### src/rtl/btle_adv_pkg.sv
// Shared constants for the BLE advertising event sequencer: state codes,
// advertising channel numbers and the fixed advertising link-layer values.
package btle_adv_pkg;

  localparam logic [2:0] ST_IDLE     = 3'd0;
  localparam logic [2:0] ST_LOAD     = 3'd1;
  localparam logic [2:0] ST_START    = 3'd2;
  localparam logic [2:0] ST_WAIT_TX  = 3'd3;
  localparam logic [2:0] ST_GAP      = 3'd4;
  localparam logic [2:0] ST_INTERVAL = 3'd5;

  localparam int ADV_CH37 = 37;
  localparam int ADV_CH38 = 38;
  localparam int ADV_CH39 = 39;

  localparam logic [7:0]  ADV_PREAMBLE               = 8'hAA;
  localparam logic [31:0] ADV_ACCESS_ADDRESS_DEFAULT = 32'h8E89BED6;
  localparam logic [23:0] ADV_CRC_INIT_DEFAULT       = 24'h555555;

  // Returns {found, index} of the lowest set bit of map at or above 'from'.
  function automatic logic [2:0] find_set_bit(input logic [2:0] map, input logic [1:0] from);
    logic [2:0] result;
    result = 3'b000;
    for (int i = 2; i >= 0; i--) begin
      if (map[i] && (2'(i) >= from)) begin
        result = {1'b1, 2'(i)};
      end
    end
    return result;
  endfunction

endpackage

### src/rtl/btle_down_counter.sv
// Loadable down counter that saturates at zero; one instance serves the
// inter-packet gap, the advertising interval and the transmit watchdog.
module btle_down_counter #(
  parameter int WIDTH = 32
) (
  input  logic             i_clk,
  input  logic             i_rst,
  input  logic             i_load,
  input  logic [WIDTH-1:0] i_load_value,
  input  logic             i_dec,
  output logic             o_zero
);

  logic [WIDTH-1:0] r_count;

  always_ff @(posedge i_clk) begin
    if (i_rst) begin
      r_count <= '0;
    end else if (i_load) begin
      r_count <= i_load_value;
    end else if (i_dec && (r_count != '0)) begin
      r_count <= r_count - WIDTH'(1);
    end
  end

  assign o_zero = (r_count == '0);

endmodule

### src/rtl/btle_adv_event_ctrl.sv
// Advertising event sequencer: walks the enabled channels 37/38/39, drives
// btle_tx loads and tx_start, and times gaps, intervals and a TX watchdog.
module btle_adv_event_ctrl
  import btle_adv_pkg::*;
#(
  parameter int                              CRC_STATE_BIT_WIDTH      = 24,
  parameter int                              CHANNEL_NUMBER_BIT_WIDTH = 6,
  parameter int                              TIMER_BIT_WIDTH          = 32,
  parameter logic [31:0]                     ADV_ACCESS_ADDRESS       = ADV_ACCESS_ADDRESS_DEFAULT,
  parameter logic [CRC_STATE_BIT_WIDTH-1:0]  ADV_CRC_INIT             = ADV_CRC_INIT_DEFAULT,
  parameter int                              TX_TIMEOUT_CYCLES        = 8192
) (
  input  logic                                i_clk,
  input  logic                                i_rst,
  input  logic                                i_enable,
  input  logic [2:0]                          i_chan_map,
  input  logic [TIMER_BIT_WIDTH-1:0]          i_gap_cycles,
  input  logic [TIMER_BIT_WIDTH-1:0]          i_interval_cycles,
  input  logic                                i_iq_valid_last,
  output logic [7:0]                          o_preamble,
  output logic [31:0]                         o_access_address,
  output logic [CRC_STATE_BIT_WIDTH-1:0]      o_crc_state_init_bit,
  output logic                                o_crc_state_init_bit_load,
  output logic [CHANNEL_NUMBER_BIT_WIDTH-1:0] o_channel_number,
  output logic                                o_channel_number_load,
  output logic                                o_tx_start,
  output logic                                o_busy,
  output logic                                o_event_done,
  output logic                                o_tx_timeout,
  output logic [15:0]                         o_event_count
);

  logic [2:0]                          r_state;
  logic [2:0]                          r_map;
  logic [1:0]                          r_idx;
  logic [CHANNEL_NUMBER_BIT_WIDTH-1:0] r_chan;
  logic                                r_load;
  logic                                r_tx_start;
  logic                                r_busy;
  logic                                r_done;
  logic                                r_timeout;
  logic [15:0]                         r_event_count;

  logic [2:0]                 w_state_nxt;
  logic [2:0]                 w_map_nxt;
  logic [1:0]                 w_idx_nxt;
  logic [2:0]                 w_first;
  logic [2:0]                 w_next;
  logic                       w_tmr_load;
  logic [TIMER_BIT_WIDTH-1:0] w_tmr_value;
  logic                       w_tmr_dec;
  logic                       w_tmr_zero;
  logic                       w_load_pulse;
  logic                       w_tx_start;
  logic                       w_done;
  logic                       w_timeout;

  assign w_first = find_set_bit(i_chan_map, 2'd0);
  assign w_next  = find_set_bit(r_map, r_idx + 2'd1);

  btle_down_counter #(
    .WIDTH(TIMER_BIT_WIDTH)
  ) u_timer (
    .i_clk       (i_clk),
    .i_rst       (i_rst),
    .i_load      (w_tmr_load),
    .i_load_value(w_tmr_value),
    .i_dec       (w_tmr_dec),
    .o_zero      (w_tmr_zero)
  );

  always_comb begin
    w_state_nxt  = r_state;
    w_map_nxt    = r_map;
    w_idx_nxt    = r_idx;
    w_tmr_load   = 1'b0;
    w_tmr_value  = '0;
    w_tmr_dec    = 1'b0;
    w_load_pulse = 1'b0;
    w_tx_start   = 1'b0;
    w_done       = 1'b0;
    w_timeout    = 1'b0;
    case (r_state)
      ST_IDLE: begin
        if (i_enable && w_first[2]) begin
          w_map_nxt   = i_chan_map;
          w_idx_nxt   = w_first[1:0];
          w_state_nxt = ST_LOAD;
        end
      end
      ST_LOAD: begin
        w_load_pulse = 1'b1;
        w_state_nxt  = ST_START;
      end
      ST_START: begin
        w_tx_start  = 1'b1;
        w_tmr_load  = 1'b1;
        w_tmr_value = TIMER_BIT_WIDTH'(TX_TIMEOUT_CYCLES);
        w_state_nxt = ST_WAIT_TX;
      end
      ST_WAIT_TX: begin
        // End of packet beats watchdog expiry; disabling with channels still
        // pending abandons the event without reporting it as done.
        if (i_iq_valid_last) begin
          if (w_next[2]) begin
            if (i_enable) begin
              w_idx_nxt   = w_next[1:0];
              w_tmr_load  = 1'b1;
              w_tmr_value = i_gap_cycles;
              w_state_nxt = ST_GAP;
            end else begin
              w_state_nxt = ST_IDLE;
            end
          end else begin
            w_done      = 1'b1;
            w_tmr_load  = 1'b1;
            w_tmr_value = i_interval_cycles;
            w_state_nxt = i_enable ? ST_INTERVAL : ST_IDLE;
          end
        end else if (w_tmr_zero) begin
          w_timeout   = 1'b1;
          w_state_nxt = ST_IDLE;
        end else begin
          w_tmr_dec = 1'b1;
        end
      end
      ST_GAP: begin
        if (!i_enable) begin
          w_state_nxt = ST_IDLE;
        end else if (w_tmr_zero) begin
          w_state_nxt = ST_LOAD;
        end else begin
          w_tmr_dec = 1'b1;
        end
      end
      ST_INTERVAL: begin
        if (!i_enable) begin
          w_state_nxt = ST_IDLE;
        end else if (w_tmr_zero) begin
          if (w_first[2]) begin
            w_map_nxt   = i_chan_map;
            w_idx_nxt   = w_first[1:0];
            w_state_nxt = ST_LOAD;
          end else begin
            w_state_nxt = ST_IDLE;
          end
        end else begin
          w_tmr_dec = 1'b1;
        end
      end
      default: begin
        w_state_nxt = ST_IDLE;
      end
    endcase
  end

  always_ff @(posedge i_clk) begin
    if (i_rst) begin
      r_state       <= ST_IDLE;
      r_map         <= 3'b000;
      r_idx         <= 2'd0;
      r_chan        <= CHANNEL_NUMBER_BIT_WIDTH'(ADV_CH37);
      r_load        <= 1'b0;
      r_tx_start    <= 1'b0;
      r_busy        <= 1'b0;
      r_done        <= 1'b0;
      r_timeout     <= 1'b0;
      r_event_count <= 16'd0;
    end else begin
      r_state    <= w_state_nxt;
      r_map      <= w_map_nxt;
      r_idx      <= w_idx_nxt;
      r_load     <= w_load_pulse;
      r_tx_start <= w_tx_start;
      r_busy     <= (w_state_nxt != ST_IDLE);
      r_done     <= w_done;
      r_timeout  <= w_timeout;
      if (w_load_pulse) begin
        r_chan <= CHANNEL_NUMBER_BIT_WIDTH'(ADV_CH37 + int'(r_idx));
      end
      if (w_done) begin
        r_event_count <= r_event_count + 16'd1;
      end
    end
  end

  assign o_preamble                = ADV_PREAMBLE;
  assign o_access_address          = ADV_ACCESS_ADDRESS;
  assign o_crc_state_init_bit      = ADV_CRC_INIT;
  assign o_crc_state_init_bit_load = r_load;
  assign o_channel_number          = r_chan;
  assign o_channel_number_load     = r_load;
  assign o_tx_start                = r_tx_start;
  assign o_busy                    = r_busy;
  assign o_event_done              = r_done;
  assign o_tx_timeout              = r_timeout;
  assign o_event_count             = r_event_count;

endmodule

### config.mk
export PLATFORM = asap7
export DESIGN_NAME = btle_adv_event_ctrl
export DESIGN_NICKNAME = d
export VERILOG_FILES = /design/src/rtl/btle_adv_pkg.sv /design/src/rtl/btle_down_counter.sv /design/src/rtl/btle_adv_event_ctrl.sv
export SDC_FILE = /design/constraint.sdc
export NUM_CORES = 1
export LEC_CHECK = 0
export BUFFER_PORTS_ARGS = -buffer_cell BUFx4_ASAP7_75t_R
export CAP_MARGIN = 20
export CELL_PAD_IN_SITES_DETAIL_PLACEMENT = 1
export CELL_PAD_IN_SITES_GLOBAL_PLACEMENT = 1
export CORE_ASPECT_RATIO = 1.5
export CORE_UTILIZATION = 36
export CORNER = TC
export DETAILED_ROUTE_END_ITERATION = 16
export MAX_ROUTING_LAYER = M5
export PLACE_DENSITY_LB_ADDON = 0.1
export SLEW_MARGIN = 20
export SYNTH_ARGS = -nofsm -noshare
export SYNTH_HDL_FRONTEND = slang
export SYNTH_SLANG_ARGS = --single-unit
### constraint.sdc
# times in ps, capacitances in fF
create_clock -name i_clk -period 320 [get_ports i_clk]
set_input_delay 32 -clock i_clk [delete_from_list [all_inputs] [get_ports i_clk]]
set_output_delay 32 -clock i_clk [all_outputs]
set_load 5 [all_outputs]
After elaboration in Yosys (flattened, before gate mapping)
Index checks and enable logic that the tools add are counted.
- $add $sub $neg: 4
- order comparisons: 3
- multiplexer cells: 51
- bitwise logic cells: 1
- reduce and logical (&&, ||, !) cells: 16
- equality and inequality tests: 12
- operators with widths (kind ; count):
    32-bit 2-to-1 mux ; 5
    32-bit case mux with 2 select lines ; 1
    3-bit 2-to-1 mux ; 20
    32-bit logical NOT ; 1
    32-bit nonzero test ; 1
    32-bit by 1-bit subtractor with 32-bit output (second input constant) ; 1
    3-bit case mux with 6 select lines ; 1
    16-bit by 1-bit adder with 16-bit output (second input constant) ; 1
    2-bit 2-to-1 mux ; 7
    1-bit 2-to-1 mux ; 13
    2-bit inequality test (second input constant) ; 6
    8-bit AND reduction ; 1
    6-bit by 2-bit adder with 6-bit output (first input constant) ; 1
    3-bit by 2-bit == test with 1-bit output (second input constant) ; 2
    3-bit == test (second input constant) ; 2
    2-bit case mux with 3 select lines ; 1
    3-bit case mux with 2 select lines ; 1
    3-bit nonzero test ; 2
    1-bit logical AND ; 5
    5-bit AND reduction ; 1
    1-bit by 2-bit greater-or-equal comparator with 1-bit output (first input constant) ; 2
    1-bit case mux with 2 select lines ; 2
    2-bit nonzero test ; 2
    3-bit by 1-bit == test with 1-bit output (second input constant) ; 1
    7 further kinds ; 7
- input bits: 71
- bits in registers: 67
- word-level logic and storage cells: 98

Logic depth before layout (Yosys ltp)
Gate-level depths: netlist of run 1.
- word-level depth: 10
- depth in mapped cells: 10
- mapped depth without buffers: 6

By module
Synthesis of run 1 repeated with hierarchy kept, for this count alone.
- cell total of the unflattened synthesis: 588
- area total of the unflattened synthesis: 69.532 um2
- by module, submodules not included (module ; instances ; cells each ; area an instance (um2) ; sequential area each (um2)):
    btle_adv_event_ctrl ; 1 ; 324 ; 36.086 ; 9.623
    btle_down_counter ; 1 ; 264 ; 33.447 ; 9.331

Worst setup path after synthesis of run 1
Ideal clock, no wire load.
- path type: register -> register
- from: register r_event_count[0], in the netlist o_event_count[0]
- to: register r_event_count[14], in the netlist o_event_count[14]
- stages on the path, launching flop included: 7
- library setup time: 20.2 ps
- arrival: 314.6 ps
- path slack: -14.8 ps
- path through: DFFHQNx1 -> OR3x1 -> OR5x1 -> OR5x1 -> OR5x1 -> NAND2x1 -> AND3x2
- longest elaborated chain between the ends: 1
- RTL lines (element ; line ; text):
    start, declared ; btle_adv_event_ctrl.sv:42 ; logic [15:0] r_event_count;
    start signal, assigned ; btle_adv_event_ctrl.sv:182 ; r_event_count <= r_event_count + 16'd1;
    16-bit by 1-bit adder with 16-bit output ; btle_adv_event_ctrl.sv:182 ;
Every way passes these cells.
A chain may end at the register's enable or synchronous reset.

Worst setup path in the final report of run 1
- from: register r_event_count[2], in the netlist o_event_count[2]
- to: register r_event_count[14], in the netlist o_event_count[14]
Same word-level chain as after synthesis.

==> flow_summary.toml, run 1 <==
[outcome]
status = "completed"

[layout]
fillers = 1223
area_growth_pct = 29.3
postLayoutCoreUtil_pct = 47.2
n_antenna_cell = 0
seqCellArea_um2 = 19.0
stdcell_area_um2 = 82.5
final_nets = 745
multiInputGateArea_um2 = 35.8
drive_above_1_share_pct = 41.8

[placement]
dpl.hpwl_um = 1310
placed_cell_area_um2 = 78.4
io_buffer_count = 96
place_congestion = 0.570

[timing]
maxSlewViolCount = 0
finalWorstPathRequiredPeriod_ps = 316
relSlewSlack_pct = 67.7
skew_ps = 4.29
max_freq_ghz = 3.16
finalHoldViolCount = 0
finalCritPeriodShare_pct = 98.9
tightest_slew_ps = 103
finalSetupViolCount = 0
tns_ps = 0

[synthesis]
yosysWarningCount = 1
synthFlopType = "DFFHQNx1"
synthXorXnorAreaFrac_pct = 3.31
yosysMostFrequentCell = "BUFx2"
synth-adder-area-share_pct = 0
yosys-top-cells-area = "DFFHQNx1 (30%), BUFx2 (11%), AND3x1 (4.1%)"
avgSynthCellArea_um2 = 0.121
synthDistinctLibCells = 39
ys_ff_latch = 65
netlist_area_um2 = 63.8
synth-compound-area-share_pct = 26.4
synth_top_cell_by_area = "DFFHQNx1"
yosys.area_share.simple_pct = 25.3
syn_inst = 527
ys_seq_area_share_pct = 29.7
yosysTopAreaCellShare_pct = 29.7
ys_async_sr_fraction_pct = 0
synth_comb_area_leader = "compound AO/OA/AOI/OAI gates"
synth_commonest_cells = "BUFx2 (93), DFFHQNx1 (65), INVx1 (48)"

[global_routing]
grt_pass1_vias = 5436
track_usage_pct = 11.2
grt_max_degree = 50
grt_pass1_wl_um = 2600
overflow = 0

[clock_tree]
cts_max_path_buffers = 2
clkTransAtPathRegs_ps = 23
clock-sinks = 65
clockRootBuffer = "BUFx4"
cts_made_buffers = 9
cts_max_level = 3
cts_tree = "built"
clk_latency_ps = 63

[pwr]
finalPower_mw = 1.15
power_density_nw_per_um2 = 13900
p_leak_nw = 79.8
ir_worst_vdd_uv = 4680

[critical_path]
reg2reg_depth = 6
start_kind = "register"
r2r-end = "o_event_count[14]"
regToRegSetupSlack_ps = 4
arrival_ps = 369
cp_max_fo = 5
cp-end-kind = "register"
worstPathRequired_ps = 372
crit_type = "register to register"
r2r-start = "o_event_count[2]"

[route]
drt_iter0_drc = 154
drt-wirelength-per-cell_um = 2.09
drc = 0
viasPerCell = 6.60
ant_nets = 0
dr.pass1.iters = 3
routed_wl_um = 1670
routed-via-count = 5276

[floorplan]
io_pins = 163
start_util_pct = 36.5
die_w_um = 12.9
core_um2 = 175
die_area_um2 = 236
fp.dieH_um = 18.3
rows = 60

[worst_hold_path]
holdPathEnd = "o_tx_timeout"
worstHoldStart = "i_iq_valid_last"
worstHoldPathType = "input pin to register"
holdPathStages = 3

[flow_run]
drv_cap = 0
==> worst max-delay path: stages, from the launching register on <==
cell and delay, ps:
DFFHQNx1 57, OR3x1 43, OR5x1 49, OR5x1 62, OR5x1 50, NAND2x1 15, AND3x2 29
==> state kept, by name (all words and copies together) (netlist names) <==
name	count
o_event_done	1
o_busy	1
r_map	3
o_channel_number_load	1
r_state	3
o_event_count	16
o_channel_number	4
r_idx	2
o_tx_timeout	1
u_timer.r_count	32
o_tx_start	1
==> cell usage in the layout (no fill, tap or decap), types with 18 or more instances in the layout <==
master / instances
AND2x2: 20
TIELOx1: 31
INVx1: 48
AND4x1: 21
OR3x1: 19
DFFHQNx1: 65
NAND2x1: 29
AND3x1: 30
BUFx3: 67
OA211x2: 19
TIEHIx1: 35
BUFx4: 105
AO21x1: 18
==> kinds of logic (layout without fill, tap and decap cells) <==
logic type / after synthesis / count (layout)
and+or+nand+nor: 165 / 165
buffers and inverters: 149 / 237
AOI/OAI and AO/OA: 133 / 133
DFF: 65 / 65
xor gates and xnor gates: 13 / 13
other: 2 / 66
==> layout make-up <==
class	count	area share, %
multi-input combinational	311	43.3
sequential	65	23.0
timing repair buffer	173	20.7
tap	120	4.24
tie	66	3.50
clock buffer	15	2.62
inverter	48	2.54
clock inverter	1	0.124
==> what timing repair did <==
action | CTS | global route
setup endpoints to repair | 11 | 9
gates resized for setup | 4 | 1
hold buffers | 1 | 0
pin swaps | 2 | 7
hold endpoints to repair | 1 | 0
setup buffers | 5 | 9
==> through the flow <==
step	worst slack (ps)	cells	hold slack (ps)
after global routing	-0.211	799	1.27
after detailed placement	-4.22	768	65.8
after CTS	1.12	790	1.13
final	3.60	799	1.94
after global placement	-0.440	768	66.1
after floorplan	-2.17	591	35.6
==> routing by layer <==
| layer | wire [um] | global-route usage (%) | vias to the layer above | part of all wire [%] |
|---|---|---|---|---|
| M7 | 0 | - | - | 0 |
| M1 | - | - | 2078 | - |
| M6 | 0 | - | 0 | 0 |
| M3 | 885 | 19.3 | 265 | 53 |
| M5 | 75 | 2.95 | 0 | 4.5 |
| M4 | 100 | 2.37 | 89 | 6.0 |
| M2 | 607 | 16.7 | 2844 | 36 |
==> how the worst max path moves through the flow <==
stage / start / endpoint / slack [ps] / depth (start not counted)
2_1_floorplan: o_event_count[0] / o_event_count[14] / -2 / 6
3_5_place_dp: u_timer.r_count[16] / u_timer.r_count[21] / -4 / 8
4_1_cts: u_timer.r_count[4] / u_timer.r_count[21] / 1 / 7
3_3_place_gp: u_timer.r_count[16] / u_timer.r_count[18] / -0.4 / 8
5_1_grt: u_timer.r_count[18] / u_timer.r_count[15] / -0.2 / 9
6_report: o_event_count[2] / o_event_count[14] / 4 / 6
==> where the power goes <==
part / switching (mW) / internal [mW] / total (mW)
clock: 0.0931 / 0.131 / 0.224
sequential: 0.0216 / 0.280 / 0.301
combinational: 0.283 / 0.341 / 0.624
total: 0.397 / 0.752 / 1.15
Power figures use the tool's default switching activity.
==> run 2, diff against run 1 <==
Settings changed: CORE_ASPECT_RATIO 1.5 to default, GPL_TIMING_DRIVEN from default to 0.
==> run 2 against run 1 <==
Compared with the run above: critical path depth up 1; die area down 0.46%; design area is 6.4% higher; sequential cell count stayed put; critical path type unchanged; critical endpoint is now u_timer.r_count[29]; largest cell class unchanged; highest routed layer unchanged.
==> flow_summary.toml, run 2 (synthesis gave the netlist of run 1 again) <==
[outcome]
status = "completed"

[flow_run]
drv_cap = 0

[timing]
finalCritPeriodShare_pct = 99.6
relSlewSlack_pct = 74.8
finalHoldViolCount = 0
max_freq_ghz = 3.14
setup_slack_ps = 1.24
grt_setup_unrepaired = "true"
finalSetupViolCount = 0
finalWorstPathRequiredPeriod_ps = 319
maxSlewViolCount = 0
tightest_slew_ps = 80.7
skew_ps = 4.53

[route]
routed_wl_um = 1880
dr.pass1.iters = 4
viasPerCell = 6.68
wl_m4_um = 172
drc = 0
routed-via-count = 5741
wl_m3_um = 898
ant_nets = 0
drt-m2-wl_um = 708
top_layer_used = "M5"
drt_iter0_drc = 134
drt-wirelength-per-cell_um = 2.19

[critical_path]
crit_type = "register to register"
crit_end = "u_timer.r_count[29]"
worstPathRequired_ps = 378
regToRegSetupSlack_ps = 1
arrival_ps = 376
cp-end-kind = "register"
r2r-end = "u_timer.r_count[29]"
startpoint = "u_timer.r_count[16]"
start_kind = "register"
cp_max_fo = 7
r2r-start = "u_timer.r_count[16]"
reg2reg_depth = 7

[layout]
largest_register = "u_timer.r_count"
final_common_cell = "BUFx4"
final_cell_mix = "BUFx4 (104), BUFx2 (85), BUFx3 (66), DFFHQNx1 (65), INVx1 (46)"
final_nets = 827
drive_above_1_share_pct = 48.8
n_antenna_cell = 0
stdcell_area_um2 = 87.8
fillers = 1300
largest_register_ffs = 32
area_growth_pct = 37.7

[pwr]
power_density_nw_per_um2 = 13200
p_leak_nw = 90.0
switching_power_mw = 0.408
swShare_pct = 35.2
finalPower_mw = 1.16
power_frac_seq_pct = 26.2
p_int_mw = 0.751
ir_worst_vdd_uv = 3360
combinationalPowerShare_pct = 58.4
pwr-share-clk_pct = 15.5

[clock_tree]
cts_max_path_buffers = 2
cts_max_level = 3
clockRootBuffer = "BUFx4"
cts_made_buffers = 9
clock-sinks = 65
cts_tree = "built"
clkTransAtPathRegs_ps = 21
clk_latency_ps = 63

[placement]
dpl.hpwl_um = 1390
io_buffer_count = 95
placed_cell_area_um2 = 79.3
place_congestion = 0.630
post-place-ws_ps = -26.2

[global_routing]
overflow = 0
grt_pass1_vias = 5509
track_usage_pct = 12.5
grt_pass1_wl_um = 2800
grt_max_degree = 11

[floorplan]
fp.dieH_um = 15.3
die_area_um2 = 234
core_um2 = 176
start_util_pct = 36.3
rows = 49
io_pins = 163
die_w_um = 15.3

[worst_hold_path]
worstHoldPathType = "input pin to register"
==> run 2: cell types whose count changed in the layout (fill, tap and decap cells not counted), sizes merged <==
cell / previous run / this run
BUF: 188 / 270
==> run 2: worst min path at each step <==
stage	start	end	cells past startpoint
2_1_floorplan	i_enable	r_state[2]	1
3_5_place_dp	i_enable	r_state[2]	2
3_3_place_gp	i_enable	r_state[2]	2
6_report	i_iq_valid_last	o_tx_timeout	3
4_1_cts	i_iq_valid_last	o_tx_timeout	3
5_1_grt	i_iq_valid_last	o_tx_timeout	3
==> run 2: worst max-delay path, cell delays in order (launching register included) <==
cell and delay (ps):
DFFHQNx1 66, AND3x1 38, AND5x2 58, AND5x2 55
BUFx3 23, NAND2x1 10, OR3x1 30, AO32x1 31
==> run 2: per-stage QoR <==
| step | setup TNS [ps] | util (%) | instances | hold WS, ps |
|---|---|---|---|---|
| final | 0 | 50.0 | 859 | 4.90 |
| after global routing | -11.5 | 50.0 | 859 | 1.52 |
| after CTS | 0 | 48.0 | 825 | 1.38 |
| after detailed placement | -644 | 45.1 | 784 | 66.2 |
| after global placement | -575 | 45.1 | 784 | 65.8 |
| after floorplan | -2.17 | - | 591 | 35.6 |
==> run 2: area by class of cell <==
type                       instances  area [um2]  area share [%]
clock buffer                      15        1.66            1.89
multi-input combinational        311        36.1            41.1
tie                               66        2.89            3.29
clock inverter                     1      0.0729          0.0830
sequential                        65        19.0            21.6
inverter                          48        2.13            2.42
timing repair buffer             155        15.1            17.2
buffer                           100        8.03            9.15
tap                               98        2.86            3.25
==> run 2: power groups by stage <==
stage | Combinational, mW | Clock (mW) | Sequential [mW]
after floorplan | 0.469 | 0 | 0.313
after global placement | 0.543 | 0 | 0.316
after detailed placement | 0.545 | 0 | 0.316
after CTS | 0.591 | 0.181 | 0.303
after global routing | 0.700 | 0.189 | 0.304
final | 0.676 | 0.179 | 0.303
==> run 2: routing by layer <==
layer  track usage, %  up-vias
M2               21.0     3044
M4               2.77      101
M3               19.4      351
M6                  -        0
M5               3.75        0
M1                  -     2245
M7                  -        -
==> run 2: what timing repair did <==
| action | CTS | global route |
|---|---|---|
| pin swaps | 6 | 8 |
| gates cloned | 0 | 0 |
| resized for setup | 19 | 12 |
| setup buffers | 24 | 35 |
| hold buffers | 1 | 0 |
| setup endpoints to repair | 42 | 35 |
| hold endpoints to repair | 1 | 0 |
==> run 3, diff against run 2 <==
Settings changed: HOLD_SLACK_MARGIN from default to 6.0, MAX_ROUTING_LAYER M5 to default, RECOVER_POWER from default to 25.
==> run 3 against run 2 <==
Compared with the run above: total power increased by 0.21%; worst setup slack improved by 1.3 ps; highest routed layer unchanged; routed wire length is 0.37% higher; global-route usage is 2.9 points lower; register-to-register slack about the same; final cell count rose by 0.47%; core utilization is 0.17 points higher; via count up 0.71%.
==> flow_summary.toml, run 3 (synthesis gave the netlist of run 1 again) <==
[critical_path]
regToRegSetupSlack_ps = 3
reg2reg_depth = 6
crit_end = "u_timer.r_count[27]"
r2r-start = "u_timer.r_count[16]"
startpoint = "u_timer.r_count[16]"
worstPathRequired_ps = 372
r2r-end = "u_timer.r_count[27]"
crit_type = "register to register"
arrival_ps = 370
cp_max_fo = 7
cp-end-kind = "register"
start_kind = "register"

[worst_hold_path]
worstHoldPathType = "input pin to register"

[timing]
tns_ps = 0
finalHoldViolCount = 0
finalWorstPathRequiredPeriod_ps = 317
holdWs_ps = 10.3
max_freq_ghz = 3.15
maxSlewViolCount = 0
finalSetupViolCount = 0
skew_ps = 4.29
tightest_slew_ps = 82.3
finalCritPeriodShare_pct = 99.2
relSlewSlack_pct = 74.3
setup_slack_ps = 2.51
grt_setup_unrepaired = "true"

[layout]
final_common_cell = "BUFx4"
area_growth_pct = 38.1
largest_register_ffs = 32
postLayoutCoreUtil_pct = 50.1
n_antenna_cell = 0
drive_above_1_share_pct = 49.0
final_cell_mix = "BUFx4 (104), BUFx2 (89), BUFx3 (66), DFFHQNx1 (65), INVx1 (46)"
final_nets = 831
fillers = 1305
largest_register = "u_timer.r_count"

[clock_tree]
cts_max_level = 3
clock-sinks = 65
clkTransAtPathRegs_ps = 21
cts_tree = "built"
cts_made_buffers = 9
cts_max_path_buffers = 2
clockRootBuffer = "BUFx4"
clk_latency_ps = 63

[global_routing]
grt_pass1_vias = 5526
track_usage_pct = 9.62
grt_pass1_wl_um = 2800
overflow = 0
grt_max_degree = 11

[floorplan]
die_w_um = 15.3
start_util_pct = 36.3
fp.dieH_um = 15.3
io_pins = 163
core_um2 = 176
rows = 49
die_area_um2 = 234

[route]
routed_wl_um = 1890
ant_nets = 0
drt-wirelength-per-cell_um = 2.19
viasPerCell = 6.70
drc = 0
routed-via-count = 5782
dr.pass1.iters = 4
drt_iter0_drc = 156

[placement]
place_congestion = 0.585
dpl.hpwl_um = 1390
post-place-ws_ps = -26.1
io_buffer_count = 95

[outcome]
status = "completed"

[pwr]
finalPower_mw = 1.16
p_leak_nw = 90.3
ir_worst_vdd_uv = 3260
power_density_nw_per_um2 = 13200

[flow_run]
drv_cap = 0
-- run 3: cell types whose count changed in the layout (fill, tap and decap cells not counted), sizes merged --
cell	before	now
BUF	270	274
-- run 3: how the worst min path moves through the flow --
stage	endpoint	slack [ps]	from	cells after the start
2_1_floorplan	r_state[2]	36	i_enable	1
3_3_place_gp	r_state[2]	66	i_enable	2
3_5_place_dp	r_state[2]	66	i_enable	2
4_1_cts	r_map[2]	7	i_chan_map[2]	2
5_1_grt	r_map[0]	6	i_chan_map[0]	2
6_report	r_map[0]	10	i_chan_map[0]	2
-- run 3: routing by layer --
metal  part of all wire [%]  vias to the layer above  wire length, um  track usage [%]
M2                       37                     3064              694             20.6
M1                        -                     2253                -                -
M5                      5.0                        0               94             3.45
M6                        0                        0                0                0
M3                       48                      360              912             19.6
M7                        0                        -                0                0
M4                      9.9                      105              186             3.22
-- run 3: worst max-delay path: stages (launching register included) --
cell	delay [ps]
DFFHQNx1	66
AND3x1	38
AND5x2	57
AND5x2	54
AND4x1	37
AO221x1	26
AO32x1	27
-- run 3: cell type report --
| class | instances | area [um2] | area share, % |
|---|---|---|---|
| sequential | 65 | 19.0 | 21.5 |
| inverter | 48 | 2.13 | 2.42 |
| clock inverter | 1 | 0.0729 | 0.0827 |
| tap | 98 | 2.86 | 3.24 |
| buffer | 100 | 8.03 | 9.12 |
| tie | 66 | 2.89 | 3.28 |
| clock buffer | 15 | 1.66 | 1.89 |
| timing repair buffer | 159 | 15.4 | 17.5 |
| multi-input combinational | 311 | 36.1 | 41.0 |
-- run 3: through the flow --
| stage | cell area (um2) | std cells |
|---|---|---|
| 3_5_place_dp | 79.3 | 784 |
| 3_3_place_gp | 79.3 | 784 |
| 5_1_grt | 88.1 | 863 |
| 4_1_cts | 84.4 | 827 |
| 2_1_floorplan | 66.7 | 591 |
| 6_report | 88.1 | 863 |
-- run 3: where the power goes --
group,internal (mW),switching [mW]
clock network,0.0924,0.0867
logic,0.379,0.299
registers,0.280,0.0232
total,0.751,0.409
-- run 3: timing repair --
item | 4_1_cts | 5_1_grt
endpoints found under the setup margin | 42 | 35
hold endpoints to repair | 2 | 2
resized for setup | 18 | 13
hold buffers | 3 | 2
pin swaps | 6 | 8
setup buffers | 24 | 35
